[src/rtl/sub_seq_64.sv]
// Byte-serial 64-bit subtractor: one byte per cycle over 8 RUN cycles, with
// a registered result that is published atomically on the final byte.
module sub_seq_64 (
  input  logic        clk,
  input  logic        rst,
  input  logic        start,
  input  logic [63:0] a,
  input  logic [63:0] b,
  input  logic        bin,
  output logic        busy,
  output logic        done,
  output logic [63:0] diff,
  output logic        bout,
  output logic        zero
);

  localparam int unsigned W      = 64;
  localparam int unsigned CNT_W  = 3;
  localparam int unsigned BYTE_W = 8;

  localparam logic [1:0] IDLE = 2'd0;
  localparam logic [1:0] RUN  = 2'd1;
  localparam logic [1:0] DONE = 2'd2;

  logic [1:0]        state_q, state_d;
  logic [CNT_W-1:0]  cnt_q, cnt_d;
  logic [W-1:0]      a_q, a_d;
  logic [W-1:0]      b_q, b_d;
  logic              borrow_q, borrow_d;
  logic [W-1:0]      acc_q, acc_d;
  logic [W-1:0]      diff_d;
  logic              bout_d, zero_d, busy_d, done_d;

  logic [5:0]        idx_c;
  logic [BYTE_W-1:0] a_byte_c, b_byte_c;
  logic [BYTE_W:0]   sub_c;
  logic [W-1:0]      full_c;

  // Current byte slice; bit 8 of the 9-bit difference is the byte's borrow-out.
  always_comb begin
    idx_c    = {cnt_q, 3'b000};
    a_byte_c = a_q[idx_c +: BYTE_W];
    b_byte_c = b_q[idx_c +: BYTE_W];
    sub_c    = 9'(a_byte_c) - 9'(b_byte_c) - 9'(borrow_q);
    full_c   = {sub_c[BYTE_W-1:0], acc_q[55:0]};
  end

  always_ff @(posedge clk) begin
    if (!rst) begin
      state_q  <= IDLE;
      cnt_q    <= '0;
      a_q      <= '0;
      b_q      <= '0;
      borrow_q <= 1'b0;
      acc_q    <= '0;
      diff     <= '0;
      bout     <= 1'b0;
      zero     <= 1'b0;
      busy     <= 1'b0;
      done     <= 1'b0;
    end else begin
      state_q  <= state_d;
      cnt_q    <= cnt_d;
      a_q      <= a_d;
      b_q      <= b_d;
      borrow_q <= borrow_d;
      acc_q    <= acc_d;
      diff     <= diff_d;
      bout     <= bout_d;
      zero     <= zero_d;
      busy     <= busy_d;
      done     <= done_d;
    end
  end

  // Next-state and next-output logic.
  always_comb begin
    state_d  = state_q;
    cnt_d    = cnt_q;
    a_d      = a_q;
    b_d      = b_q;
    borrow_d = borrow_q;
    acc_d    = acc_q;
    diff_d   = diff;
    bout_d   = bout;
    zero_d   = zero;

    case (state_q)
      IDLE, DONE: begin
        if (start) begin
          a_d      = a;
          b_d      = b;
          borrow_d = bin;
          cnt_d    = '0;
          state_d  = RUN;
        end else begin
          state_d  = IDLE;
        end
      end
      RUN: begin
        acc_d[idx_c +: BYTE_W] = sub_c[BYTE_W-1:0];
        borrow_d = sub_c[BYTE_W];
        cnt_d    = cnt_q + 3'd1;
        if (cnt_q == 3'd7) begin
          diff_d  = full_c;
          bout_d  = sub_c[BYTE_W];
          zero_d  = (full_c == 64'd0);
          state_d = DONE;
        end
      end
      default: state_d = IDLE;
    endcase

    busy_d = (state_d == RUN);
    done_d = (state_d == DONE);
  end

endmodule

[config.mk]
export PLATFORM = asap7
export DESIGN_NAME = sub_seq_64
export DESIGN_NICKNAME = d
export VERILOG_FILES = /design/src/rtl/sub_seq_64.sv
export SDC_FILE = /design/constraint.sdc
export NUM_CORES = 1
export LEC_CHECK = 0
export ABC_AREA = 1
export ABC_CLOCK_PERIOD_IN_PS = 1420
export BUFFER_PORTS_ARGS = -buffer_cell BUFx2_ASAP7_75t_R
export CAP_MARGIN = 15
export CORE_MARGIN = 1.5
export CORE_UTILIZATION = 36
export CORNER = WC
export CTS_CLUSTER_SIZE = 25
export DETAILED_ROUTE_END_ITERATION = 12
export PLACE_DENSITY_LB_ADDON = 0.12
export SLEW_MARGIN = 20
export SYNTH_ARGS = -nofsm -noshare
export SYNTH_HDL_FRONTEND = slang
export SYNTH_SLANG_ARGS = --single-unit
[constraint.sdc]
# times in ps, capacitances in fF
create_clock -name clk -period 1420 [get_ports clk]
set_input_delay 284 -clock clk [delete_from_list [all_inputs] [get_ports clk]]
set_output_delay 284 -clock clk [all_outputs]
set_load 2 [all_outputs]
==> results of run 1 <==
## worst reg2reg max path, stage delays in order (launching register included)
cell	delay, ps
DFFHQNx3	168
BUFx2	124
NAND2x1	119
OAI22x1	40
AO221x1	52
AO21x1	43
FAx1	61
FAx1	101
BUFx2	60
AND3x1	44
AND3x1	36
AND3x1	40
NAND2x1	18
AOI21x1	23
OAI21x1	22
NOR2x1	20
OAI21x1	19
NOR2x1	25
NAND2x2	16
AOI21x1	19
## cell usage after synthesis (all sizes together) (3+ instances only)
cell	instances	area [sq um]
DFFHQN	256	74.6
AND4	11	1.12
AO22	4	0.525
AOI21	179	20.9
AOI22	5	0.729
NAND2	139	13.0
OA22	6	0.875
OAI21	71	8.28
INV	186	8.53
XOR2	8	1.28
AO21	124	10.8
FA	3	0.612
AND2	10	0.933
NAND3	6	1.09
OAI22	8	1.17
AND3	14	1.22
OA21	131	13.4
NOR2	97	9.83
OA211	67	7.81
BUF	171	15.5
## cell type report
type / instances / area, sq um
fillers: 2674 / 324
clock buffers: 28 / 6.84
flip-flops and latches: 256 / 74.7
multi-input cells: 893 / 94.8
clock inverters: 1 / 0.146
well taps: 170 / 4.96
inverters: 186 / 8.66
repair buffers: 218 / 17.3
## cell families (layout without fill, tap and decap cells)
group                      Yosys count  after routing  synth area share, %
DFF                                256            256                 38.6
AOI/OAI and AO/OA                  599            599                 33.6
adders and majority gates            3              3                0.316
and+or+nand+nor                    283            283                 14.4
xor gates and xnor gates             8              8                0.663
buffers and inverters              357            433                 12.4
## power by group through the flow
stage / Combinational (mW) / Clock [mW] / Sequential [mW]
after floorplan: 0.0882 / 0 / 0.190
after global placement: 0.0959 / 0 / 0.193
after detailed placement: 0.0964 / 0 / 0.193
after CTS: 0.0966 / 0.141 / 0.188
after global routing: 0.102 / 0.146 / 0.188
final: 0.0964 / 0.138 / 0.188
## worst paths after layout
path	from	end	slack, ps	cells after the start
hold reg to reg	diff[30]	diff[30]	77	1
hold / removal	diff[30]	diff[30]	77	1
setup / recovery	cnt_q[1]	zero	339	19
setup reg to reg	cnt_q[1]	zero	339	19
## metal layers
layer	wire [um]	share of wire, %
M7	0	0
M5	174	3.8
M3	2180	47
M2	1970	43
M6	0	0
M4	277	6.0
## registers in the layout (all words and copies together), names as in the netlist
name	cells
diff	64
state_q	1
b_q	64
borrow_q	1
cnt_q	3
acc_q	56
bout	1
zero	1
a_q	64
done	1
==> flow_summary.toml, run 1 <==
[outcome]
status = "completed"

[pwr]
seq_power_share_pct = 44.5
finalPower_mw = 0.422
cellPowerDensity_nw_per_um2 = 2040
ir_drop_mv = 0.675
p_clk_share_pct = 32.7
cellLeakagePower_nw = 2600
switching_share_pct = 29.4
power_switching_mw = 0.124
comb_power_share_pct = 22.8
p_int_mw = 0.296

[final_layout]
fin_cells = 1752
final_cell_mix = "DFFHQNx1 (253), BUFx2 (210), AOI21x1 (179), INVx1 (170), OA21x2 (131)"
antennaDiodeCount = 0
finalInstanceArea_sq_um = 207
final_common_cell = "DFFHQNx1"
layout-drive-gt1-share_pct = 33.4
area_growth_pct = 7.21
final_util_pct = 39.0
nNetsFinal = 1707

[sta]
tightest_slew_ps = 239
rsz0062_at_grt = "false"
final.setup_skew_ps = 11.5
finalCriticalPeriod_ps = 1081
setup_tns_ps = 0
period_share_pct = 76.1
fmax_mhz = 925
slew_viol_final = 0
fin_ws_ps = 339
setup_violations = 0
report.final.hold_viol_count = 0
fin_hold_ws_ps = 77.4
slew_headroom_pct = 25.4

[grt]
grt_max_degree = 83
grt_use_m4_pct = 2.09
overflow = 0
busiest_layer = "M2"
grt_pass1_vias = 11669
grt_util_m2_pct = 19.2
gr-usage-all-layers_pct = 8.00
use_m3_pct = 15.9
grt_first_pass_wirelength_um = 6890

[yosys]
async_flop_share_pct = 0
synth_cell_types = 39
synth_area_sq_um = 194
synth_seq_cells = 256
syn_nets = 1641
syn_inst = 1506
synth-warning-count = 1
synth-main-ff-cell = "DFFHQNx1"
synth.avg_cell_area_sq_um = 0.129
ys_seq_area_share_pct = 38.6

[worst_setup_path]
slowest_delay_ps = 168
cpLargestDelayFamily = "simple AND/OR/NAND/NOR gates"
startpoint_type = "flop"
crit_type = "flop to flop"
crit_arrival_ps = 1176
worstPathCellList = "BUFx2, NAND2x1, OAI22x1, AO221x1, AO21x1, FAx1, FAx1, BUFx2, AND3x1, AND3x1, AND3x1, NAND2x1, AOI21x1, OAI21x1, NOR2x1, OAI21x1, NOR2x1, NAND2x2, AOI21x1"
crit_path_end_kind = "flop"
cp_num_buf_inv = 2
required_ps = 1515
worst_path_max_delay_cell = "DFFHQNx3"
crit_path_frequent_cell = "AND3x1"
path_max_fanout = 20

[floorplan]
die_height_um = 26.2
placementRows = 85
initial_core_util_pct = 36.4
coreArea_sq_um = 532
fp.dieW_um = 26.2
fp.dieArea_sq_um = 686
pin_count = 200

[placement]
place_area_sq_um = 199
pre_cts_ws_ps = 350
placed_cells = 1719
gp_congestion = 0.562
hpwl_um = 3470
port_buffers = 199

[drt]
drt_iter0_markers = 302
viasPerCell = 7.21
wl_per_cell_um = 2.62
drtAntennaViolNets = 0
drc = 0
first_pass_iters = 4
vias = 12638
routed_wl_um = 4600

[cts]
cts_sinks = 256
htree_levels = 1
cts_resized = 0
clk_path_buf_depth = 3
cts_buffers = 17
cts_tree = "built"
ctsHoldBuffers = 0
cts_setup_buffers = 0
cts.clk_slew.worst_paths_ps = 23
cts-root-buf = "BUFx8"
clock_latency_ps = 124

[flow_run]
maxCapViolCount = 0

[min_path]
min-delay-path-class = "flop to flop"
Note: power is estimated with default switching activity, not from simulation.
==> inputs of run 2 (changes only) <==
- ABC_AREA: 1 -> 0
- ABC_CLOCK_PERIOD_IN_PS: 1420 -> 1020
- clock period: 1420 -> 1020 ps (I/O delays scaled with it)
==> run 2 against run 1 <==
Effect of this change: area after synthesis down 3.3%; via count down 8.0%; non-clock buffer count up 7; count of clock-buffer cells in the layout down 3; sequential share of layout area up 3.5 points; sequential cell count unchanged; first-iteration DRC count up 17%; die area down 2.9%; global-route usage down 0.20 points; core utilization down 2.5 points; sequential power up 38%; largest cell class unchanged; largest power group unchanged.
==> flow_summary.toml, run 2 <==
[cts]
cts_resized = 0
cts.clk_slew.worst_paths_ps = 26
cts_tree = "built"
htree_levels = 1
clk_path_buf_depth = 3
cts_sinks = 256
cts_setup_buffers = 0
ctsHoldBuffers = 0
cts_buffers = 17
clock_latency_ps = 126
cts-root-buf = "BUFx8"

[placement]
hpwl_um = 3300
gp_congestion = 0.557
placed_cells = 1527
place_area_sq_um = 181
pre_cts_ws_ps = 95.6
port_buffers = 199

[sta]
setup_tns_ps = 0
period_share_pct = 92.5
final.setup_skew_ps = 12.6
report.final.hold_viol_count = 0
fin_hold_ws_ps = 101
slew_viol_final = 0
rsz0062_at_grt = "false"
fin_ws_ps = 76.0
setup_violations = 0
finalCriticalPeriod_ps = 944
slew_headroom_pct = 26.4
fmax_mhz = 1060
tightest_slew_ps = 236

[final_layout]
final_common_cell = "DFFHQNx1"
area_growth_pct = 0.903
seq_area_sq_um = 74.7
reg.largest.list = "a_q (64), b_q (64), diff (64)"
layout-drive-gt1-share_pct = 44.9
nNetsFinal = 1519
antennaDiodeCount = 0
finalInstanceArea_sq_um = 189
fin_cells = 1561
multi_input_area_sq_um = 80.3
final_cell_mix = "DFFHQNx1 (254), OA211x2 (252), NAND2x1 (235), BUFx2 (216), INVx1 (109)"
nFillCells = 2570

[pwr]
cellPowerDensity_nw_per_um2 = 2890
cellLeakagePower_nw = 2400
ir_drop_mv = 1.04

[worst_setup_path]
slowest_delay_ps = 142
crit_arrival_ps = 1043
worstPathCellList = "INVx2, NAND2x1, OA21x2, OA21x2, OAI21x1, OA21x2, FAx1, FAx1, AND4x1, AND5x1, AND4x1, AND4x1, INVx1, OR4x1, NOR2x1, AO31x2"
startpoint_type = "flop"
required_ps = 1119
crit_path_end_kind = "flop"
crit_type = "flop to flop"
worst_path_max_delay_cell = "DFFHQNx3"
path_max_fanout = 23

[grt]
grt_first_pass_wirelength_um = 6530
grt_pass1_vias = 10694
gr-usage-all-layers_pct = 7.79
overflow = 0
grt_max_degree = 119

[yosys]
syn_inst = 1493
async_flop_share_pct = 0
synth_area_sq_um = 187
syn_nets = 1628
synth_top_cells_by_count = "BUFx2 (329), DFFHQNx1 (256), OA211x2 (252)"
synth_most_common_cell = "BUFx2"
synth_seq_cells = 256
synth-main-ff-cell = "DFFHQNx1"
synth.avg_cell_area_sq_um = 0.125
synth_area_leaders = "DFFHQNx1 (40%), OA211x2 (16%), BUFx2 (13%), NAND2x1 (11%), AO21x1 (3.5%)"
ys_seq_area_share_pct = 39.9
synth_cell_types = 44
yosysTopAreaCell = "DFFHQNx1"
synth-warning-count = 1
yosysTopAreaCellShare_pct = 39.9

[drt]
wl_per_cell_um = 2.86
first_pass_iters = 4
wirelength_m2_um = 1860
viasPerCell = 7.44
m3_wirelength_um = 2180
drtAntennaViolNets = 0
drt_iter0_markers = 352
drc = 0
vias = 11621
routed_wl_um = 4470
route.m4.wl_um = 252

[floorplan]
pin_count = 200
initial_core_util_pct = 36.2
fp.dieArea_sq_um = 666
die_height_um = 25.8
placementRows = 84
fp.dieW_um = 25.8
coreArea_sq_um = 517

[min_path]
min-delay-path-class = "flop to flop"

[flow_run]
maxCapViolCount = 0

[outcome]
status = "completed"
==> run 2: cell families after synthesis <==
family,synth area share [%]
flip-flops,39.9
XOR/XNOR,1.31
buffers and inverters,17.2
AO/OA/AOI/OAI,23.6
AND/OR/NAND/NOR,17.4
adder cells (fa/ha/maj),0.537
==> run 2: area by class of cell <==
cell class                      instances  share of cell area (%)
Multi-Input combinational cell        774                    42.5
Timing Repair Buffer                  225                    9.56
Sequential cell                       256                    39.5
Inverter                              110                    2.55
Tap cell                              168                    2.59
Clock inverter                          3                   0.178
Clock buffer                           25                    3.06
==> run 2: path summary, 6_finish.rpt <==
check	start	to	slack (ps)	depth (start not counted)
hold / removal	diff[57]	diff[57]	101	2
hold reg to reg	diff[57]	diff[57]	101	2
setup / recovery	cnt_q[1]	zero	76	16
setup reg to reg	cnt_q[1]	zero	76	16
==> run 2: per-stage QoR <==
stage / power [mW] / util, %
after floorplan: 0.364 / -
after global placement: 0.378 / 35.0
after detailed placement: 0.378 / 35.0
after CTS: 0.550 / 36.2
after global routing: 0.563 / 36.5
final: 0.546 / 36.5
==> run 2: per-layer routing <==
metal	vias up	part of all wire [%]	track usage, %
M7	-	0	0
M6	0	0	0
M5	0	3.8	1.86
M4	132	5.6	2.19
M3	497	49	15.9
M2	6424	42	17.8
M1	4568	-	-
==> run 2: where the power goes <==
group | internal [mW] | switching (mW)
Sequential | 0.250 | 0.00946
Clock | 0.0915 | 0.0834
Combinational | 0.0532 | 0.0561
==> run 2: critical path: cells and delay by family (launching register included) <==
family	cells	cell delay [ps]
flops	1	142
fa+ha+maj	2	163
compound gates	5	164
buf+inv	2	80
simple gates	7	361
==> inputs of run 3 (changes only) <==
- CORE_UTILIZATION: 36 -> 35
==> run 3 against run 2 <==
Effect of this change: global-route usage decreased by 0.059 points; clock skew is 0.24 ps higher; sequential power about the same.
==> flow_summary.toml, run 3 (synthesis results as in run 2) <==
[drt]
vias = 11565
viasPerCell = 7.42
drtAntennaViolNets = 0
wl_per_cell_um = 2.90
drt_iter0_markers = 344
routed_wl_um = 4510
drc = 0
first_pass_iters = 4

[sta]
report.final.hold_viol_count = 0
slew_headroom_pct = 26.6
setup_tns_ps = 0
rsz0062_at_grt = "false"
final.setup_skew_ps = 12.9
slew_viol_final = 0
fmax_mhz = 1100
setup_violations = 0
period_share_pct = 89.4
tightest_slew_ps = 235
finalCriticalPeriod_ps = 912

[placement]
hpwl_um = 3290
port_buffers = 199
gp_congestion = 0.550
placed_cells = 1525

[final_layout]
final_cell_mix = "DFFHQNx1 (254), OA211x2 (252), NAND2x1 (235), BUFx2 (206), INVx1 (109)"
layout-drive-gt1-share_pct = 44.7
fin_cells = 1558
final_common_cell = "DFFHQNx1"
area_growth_pct = 1.14
antennaDiodeCount = 0
reg.largest.list = "a_q (64), b_q (64), diff (64)"
nNetsFinal = 1515

[worst_setup_path]
cp_num_buf_inv = 2
reg2reg_depth = 15
cpLargestDelayFamily = "simple AND/OR/NAND/NOR gates"
worst_path_max_delay_cell = "DFFHQNx3"
cp.depth = 15
path_max_fanout = 55
required_ps = 1115
startpoint_type = "flop"
crit_type = "flop to flop"
crit_path_end_kind = "flop"
slowest_delay_ps = 110
crit_path_frequent_cell = "AND4x1"
worstPathCellList = "BUFx5, AND2x2, AO21x1, OA21x2, AO32x1, FAx1, FAx1, AND4x1, AND5x1, AND4x1, AND4x1, INVx1, OR4x1, NOR2x1, AO31x2"
crit_arrival_ps = 1008

[floorplan]
placementRows = 85
pin_count = 200
fp.dieW_um = 26.1
fp.dieArea_sq_um = 683
die_height_um = 26.1
coreArea_sq_um = 530
initial_core_util_pct = 35.3

[grt]
overflow = 0
gr-usage-all-layers_pct = 7.73
grt_pass1_vias = 10587
grt_max_degree = 99
grt_first_pass_wirelength_um = 6520

[min_path]
min-delay-path-class = "flop to flop"
hold_depth = 2

[cts]
cts-root-buf = "BUFx8"
cts_tree = "built"
cts_resized = 0
cts_buffers = 17
cts.clk_slew.worst_paths_ps = 23
clk_path_buf_depth = 3
htree_levels = 1
ctsHoldBuffers = 0
cts_setup_buffers = 0
cts_sinks = 256
clock_latency_ps = 123

[pwr]
ir_drop_mv = 1.03
cellPowerDensity_nw_per_um2 = 3000
cellLeakagePower_nw = 2430

[outcome]
status = "completed"

[flow_run]
maxCapViolCount = 0
## run 3: cell count changes in the layout (fill, tap and decap cells not counted), moves of 2 or more
cell     before  now
BUFx2       216  206
BUFx10        0    4
BUFx3         1    3
BUFx16f      16   14
BUFx4f        6    3
BUFx12f       0    4
## run 3: final timing paths
check,start,end,slack [ps]
max reg2reg,cnt_q[1],zero,108
max,cnt_q[1],zero,108
min,diff[57],diff[57],101
min reg2reg,diff[57],diff[57],101
## run 3: through the flow
| step | worst slack [ps] | area [sq um] | power (mW) | hold slack, ps | utilization, % |
|---|---|---|---|---|---|
| 3_5_place_dp | 124 | 181 | 0.378 | 102 | 34.1 |
| 5_1_grt | 79.2 | 189 | 0.586 | 105 | 35.7 |
| 6_report | 108 | 189 | 0.569 | 101 | 35.7 |
| 3_3_place_gp | 133 | 181 | 0.378 | 101 | 34.1 |
| 2_1_floorplan | 111 | 187 | 0.364 | 111 | - |
| 4_1_cts | 116 | 188 | 0.573 | 102 | 35.5 |
## run 3: layer usage
| layer | GRT usage [%] | share of wire [%] | wire length, um | vias up |
|---|---|---|---|---|
| M1 | - | - | - | 4558 |
| M2 | 18.2 | 43 | 1930 | 6423 |
| M4 | 2.13 | 5.9 | 267 | 135 |
| M6 | 0 | 0 | 0 | 0 |
| M3 | 15.5 | 48 | 2160 | 449 |
| M7 | 0 | 0 | 0 | - |
| M5 | 1.73 | 3.5 | 156 | 0 |
## run 3: layout make-up
cell class	instances	area [sq um]
clock buffers	25	6.90
inverters	110	4.83
fillers	2651	341
well taps	170	4.96
repair buffers	221	17.4
clock inverters	2	0.292
flip-flops and latches	256	74.7
multi-input cells	774	80.3
## run 3: tightest hold or removal path: stages (launching register included)
cell and delay [ps]:
DFFHQNx1 71, INVx1 16, OA21x2 35
## run 3: where the power goes
part	internal (mW)	switching (mW)
sequential	0.250	0.00901
clock	0.113	0.0851
combinational	0.0524	0.0570
